==> src/rtl/soundweb_pkg.sv <==
// Shared constants, FSM state encoding and byte classification for the Soundweb London TX scheduler.
package soundweb_pkg;

    localparam logic [7:0] STX        = 8'h02;
    localparam logic [7:0] ETX        = 8'h03;
    localparam logic [7:0] ACK        = 8'h06;
    localparam logic [7:0] NAK        = 8'h15;
    localparam logic [7:0] ESC        = 8'h1B;
    localparam logic [7:0] ESC_OFFSET = 8'h80;
    localparam int         BODY_LEN   = 13;

    typedef enum logic [3:0] {
        S_IDLE, S_GRANT, S_STX, S_BODY, S_ESC2,
        S_CHK, S_CHK_ESC2, S_ETX, S_WAIT_ACK, S_DONE
    } state_e;

    function automatic logic is_reserved_byte(input logic [7:0] b);
        return (b == STX) || (b == ETX) || (b == ACK) || (b == NAK) || (b == ESC);
    endfunction

    // States in which a byte is being offered to the UART.
    function automatic logic is_byte_state(input state_e s);
        return (s == S_STX) || (s == S_BODY) || (s == S_ESC2) ||
               (s == S_CHK) || (s == S_CHK_ESC2) || (s == S_ETX);
    endfunction

endpackage

==> src/rtl/soundweb_rr_arbiter.sv <==
// Round-robin arbiter: first set request at or after ptr_i (wrapping), one-hot grant plus index.
module soundweb_rr_arbiter #(
    parameter int NUM_REQ = 2,
    parameter int IW      = 1
) (
    input  logic [NUM_REQ-1:0] req_i,
    input  logic [IW-1:0]      ptr_i,
    output logic [NUM_REQ-1:0] grant_o,
    output logic [IW-1:0]      idx_o,
    output logic               any_o
);

    always_comb begin
        grant_o = '0;
        idx_o   = '0;
        any_o   = 1'b0;
        for (int i = 0; i < NUM_REQ; i++) begin
            int j;
            j = int'(ptr_i) + i;
            if (j >= NUM_REQ) j = j - NUM_REQ;
            if (!any_o && req_i[j]) begin
                any_o      = 1'b1;
                grant_o[j] = 1'b1;
                idx_o      = IW'(j);
            end
        end
    end

endmodule

==> src/rtl/soundweb_tx_scheduler.sv <==
// Arbitrates Soundweb London requests and streams framed, escaped packets one byte at a time.
// Define SOUNDWEB_ACK_EN to build the ACK/NAK wait with timeout and retry.
module soundweb_tx_scheduler
    import soundweb_pkg::*;
#(
    parameter int NUM_REQ     = 2,
    parameter int ACK_TIMEOUT = 100000,
    parameter int MAX_RETRY   = 3
) (
    input  logic                   clk,
    input  logic                   reset_n,
    input  logic [NUM_REQ-1:0]     req_valid,
    output logic [NUM_REQ-1:0]     req_ready,
    input  logic [8*NUM_REQ-1:0]   req_command,
    input  logic [48*NUM_REQ-1:0]  req_address,
    input  logic [16*NUM_REQ-1:0]  req_sv,
    input  logic [32*NUM_REQ-1:0]  req_data,
    output logic [7:0]             tx_byte,
    output logic                   tx_valid,
    input  logic                   tx_ready,
    input  logic [7:0]             rx_byte,
    input  logic                   rx_valid,
    output logic                   busy,
    output logic                   done,
    output logic                   done_ok,
    output logic [((NUM_REQ > 1) ? $clog2(NUM_REQ) : 1)-1:0] done_id
);

    localparam int IW = (NUM_REQ > 1) ? $clog2(NUM_REQ) : 1;
    localparam logic [3:0] LAST_IDX = 4'(BODY_LEN - 1);

    state_e                     state_q, state_d;
    logic [3:0]                 idx_q, idx_d;
    logic [IW-1:0]              ptr_q, ptr_d, win_q, win_d;
    logic [NUM_REQ-1:0]         grant_q, grant_d;
    logic [BODY_LEN-1:0][7:0]   body_q, body_d;
    logic [7:0]                 tx_byte_q, tx_byte_d;
    logic                       tx_valid_q, tx_valid_d;
    logic                       ok_q, ok_d;
    logic [7:0]                 chk, cur_byte;
    logic [NUM_REQ-1:0]         arb_grant;
    logic [IW-1:0]              arb_idx;
    logic                       arb_any, accept;

`ifdef SOUNDWEB_ACK_EN
    localparam int TW = $clog2(ACK_TIMEOUT + 1);
    localparam int RW = (MAX_RETRY > 0) ? $clog2(MAX_RETRY + 1) : 1;
    logic [TW-1:0] timer_q, timer_d;
    logic [RW-1:0] retry_q, retry_d;
`else
    logic unused_rx;
    assign unused_rx = ^{rx_byte, rx_valid} ^ (ACK_TIMEOUT > 0) ^ (MAX_RETRY > 0);
`endif

    soundweb_rr_arbiter #(.NUM_REQ(NUM_REQ), .IW(IW)) u_arb (
        .req_i   (req_valid),
        .ptr_i   (ptr_q),
        .grant_o (arb_grant),
        .idx_o   (arb_idx),
        .any_o   (arb_any)
    );

    assign accept = tx_valid_q & tx_ready;

    always_comb begin
        chk = '0;
        for (int i = 0; i < BODY_LEN; i++) chk = chk ^ body_q[i];
    end

    // NOTE: every next-state signal takes its current value first, so no path through the case leaves one unassigned (no latches).
    always_comb begin
        state_d = state_q;
        idx_d   = idx_q;
        ptr_d   = ptr_q;
        win_d   = win_q;
        grant_d = grant_q;
        body_d  = body_q;
        ok_d    = ok_q;
`ifdef SOUNDWEB_ACK_EN
        timer_d = timer_q;
        retry_d = retry_q;
`endif
        case (state_q)
            S_IDLE: if (arb_any) begin
                win_d   = arb_idx;
                grant_d = arb_grant;
                state_d = S_GRANT;
            end
            S_GRANT: begin
                body_d[0] = req_command[int'(win_q)*8 +: 8];
                for (int k = 0; k < 6; k++) body_d[1+k] = req_address[int'(win_q)*48 + k*8 +: 8];
                for (int k = 0; k < 2; k++) body_d[7+k] = req_sv[int'(win_q)*16 + k*8 +: 8];
                for (int k = 0; k < 4; k++) body_d[9+k] = req_data[int'(win_q)*32 + k*8 +: 8];
                ptr_d   = (int'(win_q) == NUM_REQ - 1) ? '0 : win_q + 1'b1;
                state_d = S_STX;
            end
            S_STX: if (accept) begin
                idx_d   = '0;
                state_d = S_BODY;
            end
            S_BODY: if (accept) begin
                if (is_reserved_byte(body_q[idx_q])) state_d = S_ESC2;
                else if (idx_q == LAST_IDX)          state_d = S_CHK;
                else                                 idx_d   = idx_q + 4'd1;
            end
            S_ESC2: if (accept) begin
                if (idx_q == LAST_IDX) state_d = S_CHK;
                else begin
                    idx_d   = idx_q + 4'd1;
                    state_d = S_BODY;
                end
            end
            S_CHK:      if (accept) state_d = is_reserved_byte(chk) ? S_CHK_ESC2 : S_ETX;
            S_CHK_ESC2: if (accept) state_d = S_ETX;
            S_ETX: if (accept) begin
`ifdef SOUNDWEB_ACK_EN
                timer_d = '0;
                state_d = S_WAIT_ACK;
`else
                ok_d    = 1'b1;
                state_d = S_DONE;
`endif
            end
`ifdef SOUNDWEB_ACK_EN
            S_WAIT_ACK: begin
                if (rx_valid && rx_byte == ACK) begin
                    ok_d    = 1'b1;
                    state_d = S_DONE;
                end else if ((rx_valid && rx_byte == NAK) || timer_q == TW'(ACK_TIMEOUT - 1)) begin
                    if (retry_q < RW'(MAX_RETRY)) begin
                        retry_d = retry_q + 1'b1;
                        state_d = S_STX;
                    end else begin
                        ok_d    = 1'b0;
                        state_d = S_DONE;
                    end
                end else begin
                    timer_d = timer_q + 1'b1;
                end
            end
`endif
            S_DONE: begin
`ifdef SOUNDWEB_ACK_EN
                retry_d = '0;
`endif
                state_d = S_IDLE;
            end
            default: state_d = S_IDLE;
        endcase

        // Output bytes are registered: compute what the next state will offer.
        cur_byte   = body_q[idx_d];
        tx_valid_d = is_byte_state(state_d);
        case (state_d)
            S_STX:      tx_byte_d = STX;
            S_BODY:     tx_byte_d = is_reserved_byte(cur_byte) ? ESC : cur_byte;
            S_ESC2:     tx_byte_d = cur_byte + ESC_OFFSET;
            S_CHK:      tx_byte_d = is_reserved_byte(chk) ? ESC : chk;
            S_CHK_ESC2: tx_byte_d = chk + ESC_OFFSET;
            S_ETX:      tx_byte_d = ETX;
            default:    tx_byte_d = '0;
        endcase
    end

    // NOTE: sequential state uses non-blocking assignments only; the body buffer is reset too, so no X ever reaches tx_byte.
    always_ff @(posedge clk or negedge reset_n) begin
        if (!reset_n) begin
            state_q    <= S_IDLE;
            idx_q      <= '0;
            ptr_q      <= '0;
            win_q      <= '0;
            grant_q    <= '0;
            body_q     <= '0;
            tx_byte_q  <= '0;
            tx_valid_q <= 1'b0;
            ok_q       <= 1'b0;
`ifdef SOUNDWEB_ACK_EN
            timer_q    <= '0;
            retry_q    <= '0;
`endif
        end else begin
            state_q    <= state_d;
            idx_q      <= idx_d;
            ptr_q      <= ptr_d;
            win_q      <= win_d;
            grant_q    <= grant_d;
            body_q     <= body_d;
            tx_byte_q  <= tx_byte_d;
            tx_valid_q <= tx_valid_d;
            ok_q       <= ok_d;
`ifdef SOUNDWEB_ACK_EN
            timer_q    <= timer_d;
            retry_q    <= retry_d;
`endif
        end
    end

    assign tx_byte   = tx_byte_q;
    assign tx_valid  = tx_valid_q;
    assign req_ready = (state_q == S_GRANT) ? grant_q : '0;
    assign busy      = (state_q != S_IDLE);
    assign done      = (state_q == S_DONE);
    assign done_ok   = done & ok_q;
    assign done_id   = win_q;

endmodule

==> config.mk <==
export PLATFORM = asap7
export DESIGN_NAME = soundweb_tx_scheduler
export DESIGN_NICKNAME = d
export VERILOG_FILES = /design/src/rtl/soundweb_pkg.sv /design/src/rtl/soundweb_rr_arbiter.sv /design/src/rtl/soundweb_tx_scheduler.sv
export SDC_FILE = /design/constraint.sdc
export NUM_CORES = 1
export LEC_CHECK = 0
export ABC_AREA = 0
export BUFFER_PORTS_ARGS = -buffer_cell BUFx4_ASAP7_75t_R
export CAP_MARGIN = 15
export CORE_MARGIN = 1
export CORE_UTILIZATION = 58
export CORNER = BC
export DETAILED_ROUTE_END_ITERATION = 6
export PLACE_DENSITY = 0.84
export SYNTH_ARGS = -nofsm -noshare
export SYNTH_HDL_FRONTEND = slang
export SYNTH_SLANG_ARGS = --single-unit
==> constraint.sdc <==
# times in ps, capacitances in fF
create_clock -name clk -period 586 [get_ports clk]
set_input_delay 117.2 -clock clk [delete_from_list [all_inputs] [get_ports clk]]
set_output_delay 117.2 -clock clk [all_outputs]
set_load 5 [all_outputs]
==> results of run 1 <==
-- cells by family after synthesis --
logic type / Yosys count / synth area share
DFF: 125 / 0.297
other: 1 / 0.000274
and+or+nand+nor: 471 / 0.267
xor gates and xnor gates: 97 / 0.0975
buffers and inverters: 170 / 0.0739
adders and majority gates: 1 / 0.000822
AOI/OAI and AO/OA: 392 / 0.264
-- flip-flops by register name, summed over array words and instances (netlist names) --
| name | count |
|---|---|
| tx_byte | 8 |
| tx_valid | 1 |
| idx_q | 4 |
| body_q | 104 |
| grant_q | 1 |
| done_id | 1 |
| ptr_q | 1 |
| ok_q | 1 |
| state_q | 4 |
-- area by class of cell --
| cell class | count | area [um^2] |
|---|---|---|
| repair buffers | 246 | 24.9 |
| well taps | 122 | 3.56 |
| fillers | 1341 | 80.5 |
| clock inverters | 14 | 2.97 |
| inverters | 77 | 3.47 |
| clock buffers | 18 | 3.44 |
| tie cells | 125 | 5.47 |
| multi-input cells | 961 | 100 |
| flip-flops and latches | 125 | 47.4 |
-- layer usage --
metal	global-route usage	share of wire	wire length, um
M2	0.291	0.32	1250
M7	0	0	0
M3	0.275	0.49	1930
M4	0.0516	0.13	522
M6	0	0.00051	2
M5	0.0468	0.056	218
-- worst max path at each step --
| stage | endpoint | slack, ps | cells past startpoint |
|---|---|---|---|
| 2_1_floorplan | tx_byte[3] | 126 | 18 |
| 3_3_place_gp | tx_byte[3] | 64 | 15 |
| 3_5_place_dp | tx_byte[3] | 61 | 15 |
| 4_1_cts | tx_byte[3] | 57 | 15 |
| 5_1_grt | tx_byte[3] | 39 | 16 |
| 6_report | tx_byte[3] | 42 | 15 |
-- cells in the final DEF, fill, tap and decap left out, drive strengths merged, types with 35 or more instances in the layout --
cell,Yosys,final
AND2,125,125
AND3,70,70
AO21,142,142
BUF,93,264
DFFASRHQN,125,125
INV,77,84
NAND2,156,156
OA21,135,135
OA211,35,35
TIEHI,1,125
XNOR2,79,79
-- per-stage QoR --
stage           util  hold WS, ps  instance area [um^2]
2_1_floorplan      -         36.0                   165
3_3_place_gp   0.681         37.4                   185
3_5_place_dp   0.681         37.4                   185
4_1_cts        0.704         37.9                   192
5_1_grt        0.704         38.8                   192
6_report       0.704         37.9                   192
-- worst max-delay path, cell delays in order (launching register included) --
cell         delay, ps
DFFASRHQNx1         74
INVx3               32
OA211x2             41
OR4x1               26
OA211x2             36
AOI211x1            24
OAI21x1             27
AO21x1              67
OR3x1               30
AO22x1              18
OA211x2             27
OR4x2               40
NOR2x1              10
AND4x1              26
OA211x2             24
OR2x2               16
-- cells in the mapped netlist, drive strengths merged, types with 2 or more instances --
cell type    n
BUF         93
OAI22        6
AO21       142
AO33         2
AOI21       12
INV         77
AND3        70
OA31         3
AO31         2
AO221       11
AO222        2
OA22         2
AND2       125
OAI21       12
OR3         32
NOR2        26
DFFASRHQN  125
OA33         2
NAND2      156
AND4        23
NAND3        3
AOI221      10
OA21       135
XNOR2       79
OA211       35
OR2         11
OR5          4
OR4         19
AOI211       3
XOR2        18
AO32         9
AO22         2
==> results.toml, run 1 <==
[logic_synthesis]
yosys_warnings = 1
synth_area_leaders = "DFFASRHQNx1, OA21x2, NAND2x1"
synth_top_area_share = 0.297
syn_inst = 1257
avgSynthCellArea_um2 = 0.127
synth_top_area_cell = "DFFASRHQNx1"
ys_seq_area_frac = 0.297
ys_seq_elements = 125
syn_area_um2 = 160
ys.flop_type = "DFFASRHQNx1"
ys_types = 50
async_flop_share = 1.00

[cells_and_area]
final_cells = 1688
diodes = 0
area_growth_pct = 20.1
drive_gt1_frac = 0.453
fin_nets = 1775

[cts]
cts_resized = 0
clk_latency_ps = 66
h-tree-depth = 4
cts.path.max_buffers = 2
cts_setup_buffers = 0
hold_buffers = 0
clkTransAtPathRegs_ps = 13
cts_tree = "built"
numCtsBuffers = 17
cts_sinks = 125
cts_root_buffer = "BUFx4"

[routing]
drc = 0
drt-total-wl_um = 3920
drt_first_pass_iters = 5
vias = 13044
wl_per_cell_um = 2.32
drtAntennaViolNets = 0
via_per_inst = 7.73
drt_iter0_drc = 464

[placed_design]
dp.cells = 1656
port_buffers = 227
dp_hpwl_um = 2960
gp_congestion = 0.646
dp_slack_ps = 61.5

[worst_setup_path]
reg2reg_depth = 15
worstPathArrival_ps = 594
setup.worst_path.start_class = "flip-flop"
crit_type = "reg2reg"
end_kind = "flip-flop"
required_ps = 636
r2r_start = "idx_q[1]"
critPathLaunch = "idx_q[1]"
crit_path_max_fanout = 20
rrSetupSlack_ps = 42
r2r_end = "tx_byte[3]"

[timing]
tightest_slew_ps = 357
clock.fmax_mhz = 1840
setup_tns_ps = 0
fin_crit_sh = 0.929
rsz0062_at_grt = "no"
fin_ws_ps = 41.6
final_hold_viol_count = 0
period_needed_ps = 544
slew_headroom = -0.117
skew_ps = 6.27
maxSlewViolCount = 79
setup_viol = 0

[floorplan]
rows = 61
dieArea_um2 = 346
fp.dieW_um = 18.6
core_area_um2 = 272
start_util = 0.587
die_h_um = 18.6
ios = 237

[outcome]
violations = "max-slew violations"
outcome = "finished with violations"

[grt]
grt_max_degree = 135
grt_pass1_wl_um = 5960
grt_overflow = 0
track_usage = 0.135
grt_pass1_vias = 11864

[min_path]
min_to = "ok_q"
min-delay-start = "ok_q"
hold_path_depth = 1
hold_class = "reg2reg"

[flow_run]
max-cap-violations = 0
Power of run 1 is left out: the tool's default activity adds up to more than one toggle a clock period on the data nets, which glitch-free logic cannot reach.
==> run 2, diff against run 1 <==
Settings changed: SYNTH_HIERARCHICAL set to 1, SYNTH_MINIMUM_KEEP_SIZE set to 0.
==> run 2 against run 1 <==
  * The run still ends with max-slew violations unresolved
  * Die area is 0.37% higher
  * First-iteration DRC count is 16% higher
  * Hold slack worse by 0.051 ps
  * Via count is 1.2% lower
  * Count of clock-buffer cells in the layout is 2 higher
  * Critical endpoint unchanged
==> results.toml, run 2 <==
[routing]
drc = 0
drt_first_pass_iters = 5
drtAntennaViolNets = 0
via_per_inst = 7.60
drt-total-wl_um = 3830
vias = 12892
drt_iter0_drc = 539
wl_per_cell_um = 2.26

[worst_setup_path]
r2r_start = "idx_q[1]"
crit_type = "reg2reg"
crit_buf_inv = 2
path_common_cell = "OA211x2"
required_ps = 634
worstPathArrival_ps = 628
crit_chain = "INVx3, OA211x2, OR4x1, NAND3x1, AND5x1, AO21x1, OAI21x1, NAND2x2, INVx3, OA211x2, OA211x2, OR4x1, AOI211x1, AO211x2, AO32x1, OR2x2"
crit_slowest_cell = "DFFASRHQNx1"
critical-path-top-delay-family = "compound AO/OA/AOI/OAI gates"
setup.worst_path.start_class = "flip-flop"
slowest_delay_ps = 79
end_kind = "flip-flop"
critPathLaunch = "idx_q[1]"
crit_path_max_fanout = 28

[cells_and_area]
area_growth_pct = 20.1
final_common_cell = "BUFx4"
final_cell_mix = "BUFx4, INVx1, NAND2x1, OA211x2"
fin_area_um2 = 193
fillers = 1364
diodes = 0
fin_nets = 1783
final_util = 0.705
drive_gt1_frac = 0.396
largest_reg_flops = 104
regMostFlops = "body_q"

[timing]
setup_viol = 0
setup_tns_ps = 0
final_hold_viol_count = 0
skew_ps = 4.32
fin_ws_ps = 6.49
rsz0062_at_grt = "no"
fin_crit_sh = 0.989
period_needed_ps = 580
slew_headroom = -0.0895
maxSlewViolCount = 46
tightest_slew_ps = 349
clock.fmax_mhz = 1730

[floorplan]
core_area_um2 = 273
die_h_um = 18.6
rows = 61
ios = 237
start_util = 0.587
dieArea_um2 = 347
fp.dieW_um = 18.6

[logic_synthesis]
synth_common_cells = "INVx1, NAND2x1, OA211x2, DFFASRHQNx1, AOI21x1"
yosys_warnings = 33
ys_types = 44
synth_top_area_share = 0.298
synth_area_leaders = "DFFASRHQNx1, OA211x2, NAND2x1"
syn_inst = 1265
synth_top_area_cell = "DFFASRHQNx1"
async_flop_share = 1.00
syn_area_um2 = 160
ys.flop_type = "DFFASRHQNx1"
synthMostInstantiatedCell = "INVx1"
avgSynthCellArea_um2 = 0.127
ys_seq_elements = 126
ys_seq_area_frac = 0.298

[placed_design]
gp_congestion = 0.623
port_buffers = 227
dpl_cell_area_um2 = 187
dp_slack_ps = 33.7
dp_hpwl_um = 2920

[grt]
grt_pass1_vias = 11607
grt_pass1_wl_um = 5910
track_usage = 0.133
grt_max_degree = 116
grt_overflow = 0

[cts]
hold_buffers = 0
cts_sinks = 126
numCtsBuffers = 17
cts_setup_buffers = 0
cts_resized = 0
clkTransAtPathRegs_ps = 12
cts_tree = "built"
cts.path.max_buffers = 2
cts_root_buffer = "BUFx4"
clk_latency_ps = 64
h-tree-depth = 4

[outcome]
outcome = "finished with violations"
violations = "max-slew violations"

[min_path]
min-delay-start = "ok_q"
hold_class = "reg2reg"

[flow_run]
max-cap-violations = 0
[run 2: cell types whose count changed in the layout (fill, tap and decap cells not counted), sizes merged, moves of 8 or more]
cell | before | now
AO21 | 142 | 51
AOI21 | 12 | 114
INV | 84 | 194
OR3 | 32 | 16
AOI221 | 10 | 2
AND3 | 70 | 42
AND2 | 125 | 46
OA211 | 35 | 139
AO221 | 11 | 23
OA21 | 135 | 35
AND4 | 23 | 13
[run 2: per-stage QoR]
stage,cells,hold WS (ps)
floorplan,1390,34.9
global placement,1664,36.9
detailed placement,1664,37.2
CTS,1696,37.7
global route,1696,38.5
finish,1696,37.9
[run 2: area by class of cell]
class / instances / area (um^2) / share of cell area
Tap cell: 122 / 3.56 / 0.0185
Sequential cell: 126 / 47.8 / 0.248
Timing Repair Buffer: 242 / 24.5 / 0.127
Tie cell: 126 / 5.51 / 0.0286
Clock buffer: 20 / 3.95 / 0.0205
Inverter: 186 / 8.33 / 0.0432
Multi-Input combinational cell: 862 / 96.8 / 0.503
Clock inverter: 12 / 2.04 / 0.0106
[run 2: cells by family (layout without fill, tap and decap cells)]
group | count (synthesis) | in the layout | synth area share
AOI/OAI and AO/OA | 415 | 415 | 0.304
and+or+nand+nor | 348 | 348 | 0.201
buffers and inverters | 276 | 460 | 0.0981
DFF | 126 | 126 | 0.298
xor gates and xnor gates | 99 | 99 | 0.0991
other | 1 | 126 | 0.000273
[run 2: path summary, 6_finish.rpt]
kind / slack [ps] / cells after the start / endpoint
max reg2reg: 6 / 16 / tx_byte[3]
min: 38 / 1 / ok_q
min reg2reg: 38 / 1 / ok_q
max in group asynchronous: 360 / 2 / body_q[4]
max: 6 / 16 / tx_byte[3]
min in group asynchronous: 73 / 1 / body_q[46]
[run 2: layer usage]
| metal | GRT usage | routed length (um) |
|---|---|---|
| M7 | 0 | 1 |
| M6 | 0 | 7 |
| M5 | 0.0442 | 190 |
| M4 | 0.0411 | 536 |
| M3 | 0.272 | 1900 |
| M2 | 0.298 | 1190 |
Power of run 2 is left out for the same reason.
==> run 3, diff against run 2 <==
Settings changed: CELL_PAD_IN_SITES_DETAIL_PLACEMENT set to 0, CELL_PAD_IN_SITES_GLOBAL_PLACEMENT set to 1, CORE_UTILIZATION 58 to 45, PLACE_DENSITY 0.84 to unset, PLACE_DENSITY_LB_ADDON set to 0.1.
==> run 3 against run 2 <==
  * The run now ends clean
  * Die area grew 26%
  * Critical path depth grew 1
  * Critical endpoint unchanged
  * Clock skew grew 1.6 ps
  * Non-clock buffer count shrank 1
  * Global-route usage shrank 2.0 points
  * Worst setup slack gained 21 ps
  * Design area shrank 0.12%
  * Via count shrank 0.73%
  * Hold slack lost 0.29 ps
==> results.toml, run 3 (synthesis results as in run 2) <==
[grt]
grt_pass1_vias = 11816
grt_pass1_wl_um = 6290
grt_overflow = 0
grt_max_degree = 107
track_usage = 0.114

[cts]
cts_tree = "built"
clk_latency_ps = 66
numCtsBuffers = 17
hold_buffers = 0
cts_root_buffer = "BUFx4"
h-tree-depth = 4
cts_resized = 0
clkTransAtPathRegs_ps = 13
cts_setup_buffers = 0
cts_sinks = 126
cts.path.max_buffers = 2

[timing]
skew_ps = 5.92
period_needed_ps = 558
setup_viol = 0
setup_tns_ps = 0
tightest_slew_ps = 288
rsz0062_at_grt = "no"
fin_crit_sh = 0.953
final_hold_viol_count = 0
maxSlewViolCount = 0
clock.fmax_mhz = 1790
slew_headroom = 0.0993

[worst_setup_path]
crit_path_max_fanout = 18
worstPathArrival_ps = 607
required_ps = 635
setup.worst_path.start_class = "flip-flop"
end_kind = "flip-flop"
crit_type = "reg2reg"

[routing]
via_per_inst = 7.48
drt_first_pass_iters = 4
wl_per_cell_um = 2.39
highest_layer = "M5"
drc = 0
vias = 12798
dr_wl_m3_um = 1930
drt-total-wl_um = 4090
drt_iter0_drc = 293
wl_m4_um = 382
wl_m2_um = 1570
drtAntennaViolNets = 0

[floorplan]
fp.dieW_um = 20.9
die_h_um = 20.9
ios = 237
start_util = 0.457
core_area_um2 = 351
dieArea_um2 = 436
rows = 69

[cells_and_area]
largest_reg_flops = 104
fillers = 2012
regMostFlops = "body_q"
drive_gt1_frac = 0.396
diodes = 0
final_cell_mix = "BUFx4, INVx1, NAND2x1, OA211x2"
area_growth_pct = 20.0
multiInputGateArea_um2 = 96.8
final_common_cell = "BUFx4"
fin_nets = 1782
seqCellArea_um2 = 47.8

[flow_run]
max-cap-violations = 0

[outcome]
outcome = "finished, final reports clean"

[placed_design]
dp_hpwl_um = 3110
gp_congestion = 0.613
port_buffers = 227

[min_path]
hold_class = "reg2reg"
-- run 3: cell count changes in the layout (fill, tap and decap cells not counted) --
cell / previous run / this run
BUFx2: 0 / 2
BUFx6f: 1 / 4
INVx3: 6 / 8
BUFx3: 14 / 10
BUFx12: 1 / 0
CKINVDCx5p33: 3 / 1
INVx4: 6 / 3
INVx5: 2 / 6
BUFx8: 2 / 0
-- run 3: worst paths after layout --
kind                            cells after the start      from  slack (ps)          to
min in group asynchronous                           1   reset_n          73  body_q[44]
max in group asynchronous                           2   reset_n         357  body_q[75]
worst max-delay path                               17  idx_q[0]          28  tx_byte[3]
worst min register to register                      1      ok_q          38        ok_q
worst max register to register                     17  idx_q[0]          28  tx_byte[3]
worst min-delay path                                1      ok_q          38        ok_q
-- run 3: critical path, stage by stage, from the launching register on --
cell and delay (ps):
DFFASRHQNx1 66, INVx1 36, BUFx3 30, AND3x1 20, OR4x1 18, AND4x1 24, AND5x1 39, AO21x1 38
OA211x2 32, NOR3x2 27, INVx3 32, AND4x1 27, AO221x1 22, AO211x2 26, AND5x1 29, AO211x2 20
AO32x1 23, OR2x2 17
-- run 3: cell type report --
| cell class | count | area share |
|---|---|---|
| tie cells | 126 | 0.0287 |
| clock buffers | 19 | 0.0183 |
| clock inverters | 13 | 0.00880 |
| multi-input cells | 862 | 0.504 |
| flip-flops and latches | 126 | 0.248 |
| well taps | 138 | 0.0209 |
| repair buffers | 241 | 0.128 |
| inverters | 186 | 0.0433 |
-- run 3: metrics by stage --
step                      cell area [um^2]  utilization  std cells  setup WS, ps  hold slack [ps]
after floorplan                        166            -       1390           131             34.9
after global placement                 187        0.533       1679          47.5             36.9
after detailed placement               187        0.533       1679          42.4             37.3
after CTS                              192        0.548       1711          38.3             37.8
after global routing                   192        0.548       1711          18.0             38.9
final                                  192        0.548       1711          27.8             37.6
-- run 3: layer usage --
metal  vias up  GRT usage
M1        4810          -
M2        6968      0.271
M3         825      0.220
M4         195     0.0291
M5           0     0.0378
M6           0          0
M7           -          0
Power of run 3 is left out for the same reason.
